**src/rtl/fc_pkg.sv**
```systemverilog
// Shared definitions for the fully-connected layer engine: FSM encoding,
// default geometry and the ceil-div / requantise helpers.
package fc_pkg;

    localparam int FC_DATA_WIDTH   = 8;
    localparam int FC_WEIGHT_WIDTH = 4;
    localparam int FC_PAR          = 20;
    localparam int FC_ACC_WIDTH    = 24;
    localparam int FC_LEN_WIDTH    = 16;

    typedef enum logic [1:0] {
        ST_IDLE  = 2'd0,
        ST_RUN   = 2'd1,
        ST_DRAIN = 2'd2,
        ST_DONE  = 2'd3
    } fc_state_t;

    // Number of PAR-lane words needed to cover len elements.
    function automatic logic [FC_LEN_WIDTH-1:0] ceil_div(input logic [FC_LEN_WIDTH-1:0] len);
        logic [FC_LEN_WIDTH:0] t;
        t = {1'b0, len} + (FC_LEN_WIDTH+1)'(FC_PAR - 1);
        return FC_LEN_WIDTH'(t / (FC_LEN_WIDTH+1)'(FC_PAR));
    endfunction

    // Round-half-up arithmetic shift, optional ReLU, saturate to DATA_WIDTH.
    function automatic logic signed [FC_DATA_WIDTH-1:0] requant(
        input logic signed [FC_ACC_WIDTH-1:0] acc,
        input logic [3:0]                     sh,
        input logic                           relu
    );
        logic signed [FC_ACC_WIDTH:0] ext;
        logic signed [FC_ACC_WIDTH:0] rnd;
        logic signed [FC_ACC_WIDTH:0] r;
        logic signed [FC_ACC_WIDTH:0] smax;
        logic signed [FC_ACC_WIDTH:0] smin;
        ext  = {acc[FC_ACC_WIDTH-1], acc};
        rnd  = '0;
        if (sh != 4'd0) begin
            rnd[sh - 4'd1] = 1'b1;
        end else begin
            rnd = '0;
        end
        r    = (ext + rnd) >>> sh;
        smax = {{(FC_ACC_WIDTH-FC_DATA_WIDTH+2){1'b0}}, {(FC_DATA_WIDTH-1){1'b1}}};
        smin = ~smax;
        if (relu && r[FC_ACC_WIDTH]) begin
            r = '0;
        end else if (r > smax) begin
            r = smax;
        end else if (r < smin) begin
            r = smin;
        end else begin
            r = r;
        end
        return r[FC_DATA_WIDTH-1:0];
    endfunction

endpackage

```
**src/rtl/fc_dot_lane_array.sv**
```systemverilog
// PAR signed multipliers summed into one ACC_WIDTH partial; masked lanes add 0.
module fc_dot_lane_array
    import fc_pkg::*;
#(
    parameter int DATA_WIDTH   = FC_DATA_WIDTH,
    parameter int WEIGHT_WIDTH = FC_WEIGHT_WIDTH,
    parameter int PAR          = FC_PAR,
    parameter int ACC_WIDTH    = FC_ACC_WIDTH
) (
    input  logic [PAR*DATA_WIDTH-1:0]   i_act,
    input  logic [PAR*WEIGHT_WIDTH-1:0] i_weight,
    input  logic [PAR-1:0]              i_mask,
    output logic signed [ACC_WIDTH-1:0] o_sum
);

    localparam int PW = DATA_WIDTH + WEIGHT_WIDTH;

    logic signed [PW-1:0]        w_raw  [PAR];
    logic signed [PW-1:0]        w_prod [PAR];
    logic signed [ACC_WIDTH-1:0] w_sum;

    genvar g;
    generate
        for (g = 0; g < PAR; g++) begin : g_lane
            assign w_raw[g]  = $signed(i_act[g*DATA_WIDTH +: DATA_WIDTH])
                             * $signed(i_weight[g*WEIGHT_WIDTH +: WEIGHT_WIDTH]);
            assign w_prod[g] = i_mask[g] ? w_raw[g] : '0;
        end
    endgenerate

    // Sign-extend each lane product and reduce across all lanes.
    always_comb begin
        w_sum = '0;
        for (int i = 0; i < PAR; i++) begin
            w_sum = w_sum + {{(ACC_WIDTH-PW){w_prod[i][PW-1]}}, w_prod[i]};
        end
    end

    assign o_sum = w_sum;

endmodule

```
**src/rtl/fc_layer_engine.sv**
```systemverilog
// Run-time configurable FC layer: streams one act/weight word per cycle,
// accumulates per neuron, requantises and writes one neuron per output write.
module fc_layer_engine
    import fc_pkg::*;
#(
    parameter int DATA_WIDTH        = FC_DATA_WIDTH,
    parameter int WEIGHT_WIDTH      = FC_WEIGHT_WIDTH,
    parameter int PAR               = FC_PAR,
    parameter int ACC_WIDTH         = FC_ACC_WIDTH,
    parameter int LEN_WIDTH         = FC_LEN_WIDTH,
    parameter int ACT_ADDR_WIDTH    = 10,
    parameter int WEIGHT_ADDR_WIDTH = 15,
    parameter int OUT_ADDR_WIDTH    = 10
) (
    input  logic                           clk,
    input  logic                           srst,
    input  logic                           start,
    input  logic [LEN_WIDTH-1:0]           in_len,
    input  logic [OUT_ADDR_WIDTH-1:0]      out_len,
    input  logic [WEIGHT_ADDR_WIDTH-1:0]   weight_base,
    input  logic [OUT_ADDR_WIDTH-1:0]      out_base,
    input  logic                           relu_en,
    input  logic [3:0]                     shift,
    output logic [ACT_ADDR_WIDTH-1:0]      act_raddr,
    input  logic [PAR*DATA_WIDTH-1:0]      act_rdata,
    output logic [WEIGHT_ADDR_WIDTH-1:0]   weight_raddr,
    input  logic [PAR*WEIGHT_WIDTH-1:0]    weight_rdata,
    output logic                           out_we,
    output logic [OUT_ADDR_WIDTH-1:0]      out_waddr,
    output logic [DATA_WIDTH-1:0]          out_wdata,
    output logic                           busy,
    output logic                           done
);

    fc_state_t                   r_state;
    logic [LEN_WIDTH-1:0]        r_k_cnt, r_k, r_tail;
    logic [OUT_ADDR_WIDTH-1:0]   r_out_len, r_n, r_out_ptr;
    logic [3:0]                  r_shift;
    logic                        r_relu, r_zero;
    // r_a_* describe the address currently driven, r_d_* the data now arriving.
    logic                        r_a_valid, r_a_first, r_a_last, r_a_final;
    logic                        r_d_valid, r_d_first, r_d_last, r_d_final, r_fin_w;
    logic signed [ACC_WIDTH-1:0] r_acc;

    logic signed [ACC_WIDTH-1:0] w_partial, w_acc_sum;
    logic [PAR-1:0]              w_mask;
    logic [LEN_WIDTH-1:0]        w_k_start, w_tail, w_k_nxt;
    logic                        w_zero;

    assign w_k_start = ceil_div(in_len);
    assign w_tail    = in_len - (w_k_start - LEN_WIDTH'(1)) * LEN_WIDTH'(PAR);
    assign w_zero    = (in_len == '0) || (out_len == '0);
    assign w_k_nxt   = r_k + LEN_WIDTH'(1);
    assign w_acc_sum = r_d_first ? w_partial : (r_acc + w_partial);

    // Lanes past in_len on the final word of a neuron contribute nothing.
    always_comb begin
        w_mask = '0;
        for (int i = 0; i < PAR; i++) begin
            w_mask[i] = !r_d_last || (LEN_WIDTH'(i) < r_tail);
        end
    end

    fc_dot_lane_array #(
        .DATA_WIDTH   (DATA_WIDTH),
        .WEIGHT_WIDTH (WEIGHT_WIDTH),
        .PAR          (PAR),
        .ACC_WIDTH    (ACC_WIDTH)
    ) u_lanes (
        .i_act    (act_rdata),
        .i_weight (weight_rdata),
        .i_mask   (w_mask),
        .o_sum    (w_partial)
    );

    // Control FSM: config latch, address sequencing, busy/done.
    always_ff @(posedge clk) begin
        if (srst) begin
            r_state      <= ST_IDLE;
            busy         <= 1'b0;
            done         <= 1'b0;
            act_raddr    <= '0;
            weight_raddr <= '0;
            r_k_cnt      <= '0;
            r_k          <= '0;
            r_tail       <= '0;
            r_out_len    <= '0;
            r_n          <= '0;
            r_shift      <= 4'd0;
            r_relu       <= 1'b0;
            r_zero       <= 1'b0;
            r_a_valid    <= 1'b0;
            r_a_first    <= 1'b0;
            r_a_last     <= 1'b0;
            r_a_final    <= 1'b0;
        end else begin
            case (r_state)
                ST_IDLE: begin
                    done <= 1'b0;
                    if (start) begin
                        busy    <= 1'b1;
                        r_shift <= shift;
                        r_relu  <= relu_en;
                        if (w_zero) begin
                            r_zero  <= 1'b1;
                            r_state <= ST_DRAIN;
                        end else begin
                            r_state      <= ST_RUN;
                            r_k_cnt      <= w_k_start;
                            r_tail       <= w_tail;
                            r_out_len    <= out_len;
                            r_k          <= '0;
                            r_n          <= '0;
                            act_raddr    <= '0;
                            weight_raddr <= weight_base;
                            r_a_valid    <= 1'b1;
                            r_a_first    <= 1'b1;
                            r_a_last     <= (w_k_start == LEN_WIDTH'(1));
                            r_a_final    <= (w_k_start == LEN_WIDTH'(1)) && (out_len == OUT_ADDR_WIDTH'(1));
                        end
                    end else begin
                        r_state <= ST_IDLE;
                    end
                end
                ST_RUN: begin
                    if (r_a_last) begin
                        if (r_a_final) begin
                            r_state   <= ST_DRAIN;
                            r_a_valid <= 1'b0;
                            r_a_first <= 1'b0;
                            r_a_last  <= 1'b0;
                            r_a_final <= 1'b0;
                        end else begin
                            r_n          <= r_n + OUT_ADDR_WIDTH'(1);
                            r_k          <= '0;
                            act_raddr    <= '0;
                            weight_raddr <= weight_raddr + WEIGHT_ADDR_WIDTH'(1);
                            r_a_first    <= 1'b1;
                            r_a_last     <= (r_k_cnt == LEN_WIDTH'(1));
                            r_a_final    <= (r_k_cnt == LEN_WIDTH'(1))
                                         && (r_n + OUT_ADDR_WIDTH'(1) == r_out_len - OUT_ADDR_WIDTH'(1));
                        end
                    end else begin
                        r_k          <= w_k_nxt;
                        act_raddr    <= ACT_ADDR_WIDTH'(w_k_nxt);
                        weight_raddr <= weight_raddr + WEIGHT_ADDR_WIDTH'(1);
                        r_a_first    <= 1'b0;
                        r_a_last     <= (w_k_nxt == r_k_cnt - LEN_WIDTH'(1));
                        r_a_final    <= (w_k_nxt == r_k_cnt - LEN_WIDTH'(1))
                                     && (r_n == r_out_len - OUT_ADDR_WIDTH'(1));
                    end
                end
                ST_DRAIN: begin
                    if (r_fin_w || r_zero) begin
                        r_state <= ST_DONE;
                        done    <= 1'b1;
                        busy    <= 1'b0;
                        r_zero  <= 1'b0;
                    end else begin
                        r_state <= ST_DRAIN;
                    end
                end
                ST_DONE: begin
                    done    <= 1'b0;
                    r_state <= ST_IDLE;
                end
                default: begin
                    r_state <= ST_IDLE;
                end
            endcase
        end
    end

    // Datapath: accumulate arriving words, requantise and write on each neuron's last word.
    always_ff @(posedge clk) begin
        if (srst) begin
            r_d_valid <= 1'b0;
            r_d_first <= 1'b0;
            r_d_last  <= 1'b0;
            r_d_final <= 1'b0;
            r_fin_w   <= 1'b0;
            r_acc     <= '0;
            r_out_ptr <= '0;
            out_we    <= 1'b0;
            out_waddr <= '0;
            out_wdata <= '0;
        end else begin
            r_d_valid <= r_a_valid;
            r_d_first <= r_a_first;
            r_d_last  <= r_a_last;
            r_d_final <= r_a_final;
            if ((r_state == ST_IDLE) && start) begin
                r_out_ptr <= out_base;
            end else if (r_d_valid && r_d_last) begin
                r_out_ptr <= r_out_ptr + OUT_ADDR_WIDTH'(1);
            end else begin
                r_out_ptr <= r_out_ptr;
            end
            if (r_d_valid) begin
                r_acc <= w_acc_sum;
            end else begin
                r_acc <= r_acc;
            end
            if (r_d_valid && r_d_last) begin
                out_we    <= 1'b1;
                out_waddr <= r_out_ptr;
                out_wdata <= requant(w_acc_sum, r_shift, r_relu);
                r_fin_w   <= r_d_final;
            end else begin
                out_we    <= 1'b0;
                r_fin_w   <= 1'b0;
            end
        end
    end

endmodule
```
**config.mk**
```make
export PLATFORM = asap7
export DESIGN_NAME = fc_layer_engine
export DESIGN_NICKNAME = d
export VERILOG_FILES = /design/src/rtl/fc_pkg.sv /design/src/rtl/fc_dot_lane_array.sv /design/src/rtl/fc_layer_engine.sv
export SDC_FILE = /design/constraint.sdc
export NUM_CORES = 2
export LEC_CHECK = 0
export CORE_ASPECT_RATIO = 1.1
export CORE_MARGIN = 1
export CORE_UTILIZATION = 55
export CORNER = TC
export DETAILED_ROUTE_END_ITERATION = 12
export DONT_BUFFER_PORTS = 1
export PLACE_DENSITY = 0.73
export SKIP_LAST_GASP = 1
export SYNTH_ARGS = -nofsm -noshare
export SYNTH_HDL_FRONTEND = slang
export SYNTH_SLANG_ARGS = --single-unit
```
**constraint.sdc**
```tcl
# times in ps, capacitances in fF
create_clock -name clk -period 5680 [get_ports clk]
set_clock_uncertainty 10 [all_clocks]
set_input_delay 852 -clock clk [delete_from_list [all_inputs] [get_ports clk]]
set_output_delay 852 -clock clk [all_outputs]
set_load 1 [all_outputs]
```
* Yosys cells after proc, flatten, opt, wreduce, memory -nomap -nowiden
Index checks and enable logic that the tools add are counted.
** Storage, ports and cells
- Flip-flop bits (word level) :: 165
- Input port bits :: 299
- Output and inout port bits :: 46
- Word-level logic and storage cells :: 256
** Cells by class
- Add/subtract/negate cells :: 31
- Multipliers :: 21
- Divide/modulo/power cells :: 1
- $lt $le $gt $ge :: 24
- Eq/ne operators :: 17
- Shifts and indexed selects :: 1
- Mux-type cells :: 82
- Bitwise logic cells :: 2
- Reductions and logical operators :: 50
** Operators with widths (count)
- $add A24 B24 Y24 :: 19
- $mul A8 B4 Y12 :: 20
- $mux W12 :: 20
- $lt A4 B16 Y1 const A :: 8
- $mux W10 :: 8
- $mux W16 :: 5
- $lt A3 B16 Y1 const A :: 4
- $lt A5 B16 Y1 const A :: 4
- $mux W15 :: 4
- $mux W25 :: 2
- $pmux W10 S2 :: 2
- $eq A16 B1 Y1 const B :: 2
- $lt A1 B16 Y1 const A :: 2
- $lt A2 B16 Y1 const A :: 2
- $pmux W16 S2 :: 1
- $sub A16 B1 Y16 const B :: 2
- $pmux W15 S2 :: 1
- $add A24 B25 Y25 :: 1
- $gt A25 B8 Y1 const B :: 1
- $lt A25 B8 Y1 const B :: 1
- $sshr A25 B4 Y25 :: 1
- $mux W24 :: 1
- $mux W8 :: 3
- $logic_or A1 B1 Y1 :: 22
- other kinds (37) :: 93

* Longest topological paths before layout
- Depth after elaboration :: 30
- Mapped depth :: 63
- Mapped depth without buffers :: 59

* Hierarchy
A second synthesis with hierarchy kept.
** Unflattened totals
- Cells, all modules :: 5439
- Area total of the unflattened synthesis :: 614.022 µm²
** Modules (own cells, without submodules)
- fc_dot_lane_array :: times used 1, cells an instance 3453, area each 382.696 µm², sequential area each 0.000 µm²
- fc_layer_engine :: times used 1, cells an instance 1986, area each 231.326 µm², sequential area each 40.824 µm²

* Worst setup path before layout
Ideal clock, no wire load.
- Path kind :: input to register
- Start :: input weight_rdata[2]
- End :: register out_wdata[3]
- Setup time :: 6.3 ps
- Data arrival time :: 2827.3 ps
- Required time :: 5663.7 ps
- Setup slack :: 2836.3 ps
- Stages on the path :: 56
- Buffers on the path :: 1
- Path through :: BUFx2 AND2x2 FAx1 INVx1 FAx1 FAx1 NAND2x1 INVx1 FAx1 NOR2x1 FAx1 INVx1 FAx1 INVx1 FAx1 MAJx2 MAJx2 MAJx2 [... 20 more ...] NOR2x1 AO21x1 OA21x2 MAJx2 AO221x1 OR2x2 AO21x1 AO32x1 OR4x2 XNOR2x1 OR2x2 OA211x2 OR3x1 AO21x1 OR5x1 OA31x2 OR3x1 AO32x1
** On the way
- Word-level cells in the longest chain between the ends :: 29
- Elaborated cells on any way between the ends :: 31
- Classes of those cells :: add/sub: 21; mul: 1; order compare: 2; shift: 1; mux: 5; reduce/logical: 1
** RTL lines
- start, declared :: line fc_layer_engine.sv:27 : input logic [PAR*WEIGHT_WIDTH-1:0] weight_rdata,
- $mul A8 B4 Y12 * :: line fc_dot_lane_array.sv:26 : * $signed(i_weight[g*WEIGHT_WIDTH +: WEIGHT_WIDTH]);
- $mux W12 * :: line fc_dot_lane_array.sv:27 : assign w_prod[g] = i_mask[g] ? w_raw[g] : '0;
- $add A12 B12 Y13 * :: line fc_dot_lane_array.sv:35 : w_sum = w_sum + {{(ACC_WIDTH-PW){w_prod[i][PW-1]}}, w_prod[i]};
- $add A24 B24 Y24 * (18 in a row) :: line fc_dot_lane_array.sv:35
- $add A24 B24 Y24 :: line fc_layer_engine.sv:54 : assign w_acc_sum = r_d_first ? w_partial : (r_acc + w_partial);
- $mux W24 * :: line fc_layer_engine.sv:54
- $add A24 B25 Y25 * :: line fc_pkg.sv:43 : r = (ext + rnd) >>> sh;
- $sshr A25 B4 Y25 * :: line fc_pkg.sv:43
- $lt A25 B8 Y1 :: line fc_pkg.sv:50 : end else if (r < smin) begin
- $mux W8 :: line fc_pkg.sv:50
- $mux W8 :: line fc_pkg.sv:48 : end else if (r > smax) begin
- $mux W8 * :: line fc_pkg.sv:46 : if (relu && r[FC_ACC_WIDTH]) begin
- end signal, assigned :: line fc_layer_engine.sv:207 : out_wdata <= requant(w_acc_sum, r_shift, r_relu);
- end, declared :: line fc_layer_engine.sv:30 : output logic [DATA_WIDTH-1:0] out_wdata,
Every way passes the cells marked *; elsewhere a longest branch is shown, timed or not.
A chain may end at the register's enable or synchronous reset.

* Worst setup path in the final report
- Start :: input act_rdata[0]
- End :: register out_wdata[3]
** On the way
- Word-level cells in the longest chain between the ends :: 29
- Elaborated cells on any way between the ends :: 31
- Classes of those cells :: add/sub: 21; mul: 1; order compare: 2; shift: 1; mux: 5; reduce/logical: 1
** RTL lines
- start, declared :: line fc_layer_engine.sv:25 : input logic [PAR*DATA_WIDTH-1:0] act_rdata,
- $mul A8 B4 Y12 * :: line fc_dot_lane_array.sv:26
- $mux W12 * :: line fc_dot_lane_array.sv:27
- $add A12 B12 Y13 * :: line fc_dot_lane_array.sv:35
- $add A24 B24 Y24 * (18 in a row) :: line fc_dot_lane_array.sv:35
- $add A24 B24 Y24 :: line fc_layer_engine.sv:54
- $mux W24 * :: line fc_layer_engine.sv:54
- $add A24 B25 Y25 * :: line fc_pkg.sv:43
- $sshr A25 B4 Y25 * :: line fc_pkg.sv:43
- $lt A25 B8 Y1 :: line fc_pkg.sv:50
- $mux W8 :: line fc_pkg.sv:50
- $mux W8 :: line fc_pkg.sv:48
- $mux W8 * :: line fc_pkg.sv:46
Marks and branches as above.

==> impl_results.html <==
<table>
<tr><th>Metric</th><th>Value</th></tr>
<tr><th colspan="2">Status</th></tr>
<tr><td>Outcome</td><td>complete, no violations</td></tr>
<tr><th colspan="2">Timing</th></tr>
<tr><td>Number of hold violations in the final report</td><td>0</td></tr>
<tr><td>Worst-margin pin slew</td><td>247.1 ps</td></tr>
<tr><td>Post-route fraction of the period consumed by the critical path</td><td>0.5094</td></tr>
<tr><td>Final setup violating endpoints</td><td>0</td></tr>
<tr><td>Setup tns final</td><td>0 ps</td></tr>
<tr><td>Setup repair after global routing missed its margin</td><td>no</td></tr>
<tr><td>Relative slew margins</td><td>0.2279</td></tr>
<tr><td>Minimum clock period after layout</td><td>2894 ps</td></tr>
<tr><td>Pins Over Slew Limit</td><td>0</td></tr>
<tr><td>Highest clock rate</td><td>345.6 MHz</td></tr>
<tr><th colspan="2">Job</th></tr>
<tr><td>Maximum capacitance violations</td><td>0</td></tr>
<tr><th colspan="2">Logic synthesis</th></tr>
<tr><td>Primary FF master, synth</td><td>DFFHQNx1_ASAP7_75t_R</td></tr>
<tr><td>Nets in the synthesized netlist</td><td>6096</td></tr>
<tr><td>Area contributors post-synth</td><td>FAx1_ASAP7_75t_R (22%), AND2x2_ASAP7_75t_R (10%), XNOR2x2_ASAP7_75t_R (9.9%)</td></tr>
<tr><td>Register bit count reported by yosys</td><td>140</td></tr>
<tr><td>Fraction of synthesis flops using an asynchronous set or reset pin</td><td>0</td></tr>
<tr><td>Avg Synthesized Cell Area</td><td>0.1118 sq um</td></tr>
<tr><td>Yosys warning count</td><td>1</td></tr>
<tr><td>Leading cell type by number of instances after synthesis</td><td>INVx1_ASAP7_75t_R</td></tr>
<tr><td>Proportion of synthesized chip area in sequential cells</td><td>0.07064</td></tr>
<tr><td>Largest area contributor in the netlist</td><td>FAx1_ASAP7_75t_R</td></tr>
<tr><td>Post-synth top area share</td><td>0.2218</td></tr>
<tr><td>Synth cell types</td><td>45</td></tr>
<tr><td>Netlist area before placement</td><td>578.0 sq um</td></tr>
<tr><td>Most numerous cell types in the synthesized netlist</td><td>INVx1_ASAP7_75t_R (921), AND2x2_ASAP7_75t_R (663), FAx1_ASAP7_75t_R (628), XNOR2x2_ASAP7_75t_R (356), NAND2x1_ASAP7_75t_R (325)</td></tr>
<tr><td>Synth Instances</td><td>5169</td></tr>
<tr><th colspan="2">Worst setup path</th></tr>
<tr><td>Startpoint of the lowest-slack register-to-register path</td><td>r_tail[3]</td></tr>
<tr><td>CP Capture Type</td><td>register</td></tr>
<tr><td>Largest stage delay, worst path</td><td>149 ps</td></tr>
<tr><td>Required time reported for the critical path endpoint</td><td>5729 ps</td></tr>
<tr><td>Register-to-register path setup slack</td><td>3568 ps</td></tr>
<tr><td>Number of buffer and inverter instances along the worst setup path</td><td>10</td></tr>
<tr><td>Crit-path slowest cell</td><td>FAx1_ASAP7_75t_R</td></tr>
<tr><td>Crit path launch type</td><td>input pin</td></tr>
<tr><td>Type of the worst setup path</td><td>input pin to register</td></tr>
<tr><td>Dominant cell type by count on the critical path</td><td>FAx1_ASAP7_75t_R</td></tr>
<tr><td>Top Family by Delay on Critical Path</td><td>adder cells</td></tr>
<tr><td>Origin of the worst setup path</td><td>act_rdata[0]</td></tr>
<tr><td>Last element of the critical path</td><td>out_wdata[3]</td></tr>
<tr><td>R2r endpoint</td><td>out_wdata[3]</td></tr>
<tr><td>Largest driver fanout on the critical path</td><td>8</td></tr>
<tr><td>Instance count on the critical path</td><td>57</td></tr>
<tr><td>R2r worst-path depth</td><td>56</td></tr>
<tr><td>CP arrival</td><td>2942 ps</td></tr>
<tr><th colspan="2">Drt</th></tr>
<tr><td>Remaining antenna violation count</td><td>0</td></tr>
<tr><td>Via count</td><td>40060</td></tr>
<tr><td>Detailed-routing wirelength on M2</td><td>4008 um</td></tr>
<tr><td>Violation count after the first detailed-route iteration</td><td>1084</td></tr>
<tr><td>Detail-routed net length per standard cell</td><td>2.190 um</td></tr>
<tr><td>M4 WL post-DR</td><td>1534 um</td></tr>
<tr><td>Vias per inst</td><td>7.533</td></tr>
<tr><td>Total detailed-routing wirelength</td><td>11650 um</td></tr>
<tr><td>M3 layer wire length in the routed design</td><td>5753 um</td></tr>
<tr><td>Total DRC errors in the routed layout</td><td>0</td></tr>
<tr><td>Pre-Repair DR Iteration Count</td><td>4</td></tr>
<tr><th colspan="2">Layout</th></tr>
<tr><td>Number of nets in the layout</td><td>5919</td></tr>
<tr><td>Ant diodes</td><td>0</td></tr>
<tr><td>Fraction of layout instances using a drive strength above 1</td><td>0.3435</td></tr>
<tr><td>Multi-input combinational cell area</td><td>481.7 sq um</td></tr>
<tr><td>Signed area change from the synthesized netlist to the final layout</td><td>0.7518%</td></tr>
<tr><td>Flip-flop and latch area</td><td>40.82 sq um</td></tr>
<tr><td>Filler cells</td><td>5748</td></tr>
<tr><th colspan="2">Clock tree</th></tr>
<tr><td>Clock-pin transition on the worst setup and hold timing paths</td><td>14 ps</td></tr>
<tr><td>Hold_buf cts</td><td>0</td></tr>
<tr><td>Number of gates resized after CTS</td><td>0</td></tr>
<tr><td>Worst-Skew Late Latency</td><td>85 ps</td></tr>
<tr><td>Clk sinks</td><td>140</td></tr>
<tr><td>CTS Root Buffer Type</td><td>BUFx8_ASAP7_75t_R</td></tr>
<tr><td>TritonCTS clock tree</td><td>built</td></tr>
<tr><td>Maximum level of the CTS H-tree</td><td>4</td></tr>
<tr><td>Number of buffers on the longest clock path</td><td>2</td></tr>
<tr><td>Post-CTS Repair Setup Buffers</td><td>0</td></tr>
<tr><td>Clock buffer count from CTS</td><td>17</td></tr>
<tr><th colspan="2">Placement</th></tr>
<tr><td>Input/output buffers</td><td>0</td></tr>
<tr><td>GPL Wtd Cong</td><td>0.6342</td></tr>
<tr><td>HPWL Detailed</td><td>10160 um</td></tr>
<tr><th colspan="2">Floorplanning</th></tr>
<tr><td>Width of the die</td><td>32.91 um</td></tr>
<tr><td>Floorplan Core Area</td><td>1041 sq um</td></tr>
<tr><td>Standard-cell row count</td><td>125</td></tr>
<tr><td>Y dimension of the die</td><td>36.00 um</td></tr>
<tr><td>Effective utilization at floorplan</td><td>0.5554</td></tr>
<tr><td>Die outline area</td><td>1185 sq um</td></tr>
<tr><td>Top-Level Pins</td><td>345</td></tr>
<tr><th colspan="2">Hold path</th></tr>
<tr><td>Worst min path class</td><td>register to register</td></tr>
<tr><th colspan="2">Global route</th></tr>
<tr><td>Wire length of the first global-routing pass</td><td>18730 um</td></tr>
<tr><td>Maximum number of pins on one net before global-route repair</td><td>64</td></tr>
<tr><td>Total track usage</td><td>0.1182</td></tr>
<tr><td>Total overflow reported by the global router</td><td>0</td></tr>
<tr><td>Via count of the first global-routing pass</td><td>37400</td></tr>
</table>
==> cell type report <==
class                      instances  share of cell area
timing repair buffer              11            0.001653
clock inverter                    13            0.005584
sequential                       140             0.07011
tap                              313             0.01567
clock buffer                      19             0.01062
inverter                         921             0.06921
multi-input combinational       3901              0.8272
==> worst min path at each step <==
stage                          from        end  slack, ps  depth (start not counted)
after floorplan           r_a_first  r_d_first         43                          1
after global placement    r_a_first  r_d_first         45                          1
after detailed placement  r_a_first  r_d_first         44                          1
after CTS                 r_a_first  r_d_first         44                          1
after global routing      r_a_first  r_d_first         46                          1
final                     r_a_first  r_d_first         45                          1
==> per-layer routing <==
metal,global-route usage,part of all wire,vias up
M7,0,0,-
M6,0,0,0
M5,0.02230,0.030,0
M4,0.04297,0.13,214
M3,0.2394,0.49,2372
M2,0.2723,0.34,22760
M1,-,-,14710
==> cell families (layout without fill, tap and decap cells) <==
family                     count (synthesis)  count (layout)  synth area share
xor gates and xnor gates                 499             499            0.1387
and+or+nand+nor                         1874            1874            0.2924
AOI/OAI and AO/OA                        848             848            0.1687
DFF                                      140             140           0.07064
buffers and inverters                   1128             964           0.09599
adders and majority gates                680             680            0.2336
==> through the flow <==
stage	hold slack, ps	std cells	instance area [sq um]	worst slack, ps	util
3_3_place_gp	44.67	5286	572.9	2738	0.5505
2_1_floorplan	42.54	5169	578.0	2836	-
3_5_place_dp	43.60	5286	572.9	2707	0.5505
4_1_cts	43.97	5318	582.3	2791	0.5596
5_1_grt	45.76	5318	582.3	2677	0.5596
6_report	44.94	5318	582.3	2786	0.5596
==> layout by cell type (no fill, tap or decap), drive strengths merged, types with 61 or more instances in the layout <==
cell type / instances
NAND2: 328
OR2: 142
AND2: 663
AO21: 265
OA211: 146
OR3: 115
XOR2: 135
FA: 628
NOR2: 299
OA21: 127
XNOR2: 364
INV: 926
AO32: 61
DFFHQN: 140
OAI21: 72
AND3: 185
==> sequential cells by signal, summed over array words and instances, names as in the netlist, 2 cells and up <==
register	count
r_out_len	10
r_acc	24
r_out_ptr	10
r_shift	4
act_raddr	9
r_n	10
r_k_cnt	12
r_k	7
out_waddr	10
weight_raddr	15
r_state	2
r_tail	5
out_wdata	8
Power is not shown: default switching activity piles up to over one toggle a cycle in this logic, so the estimate is an artifact.
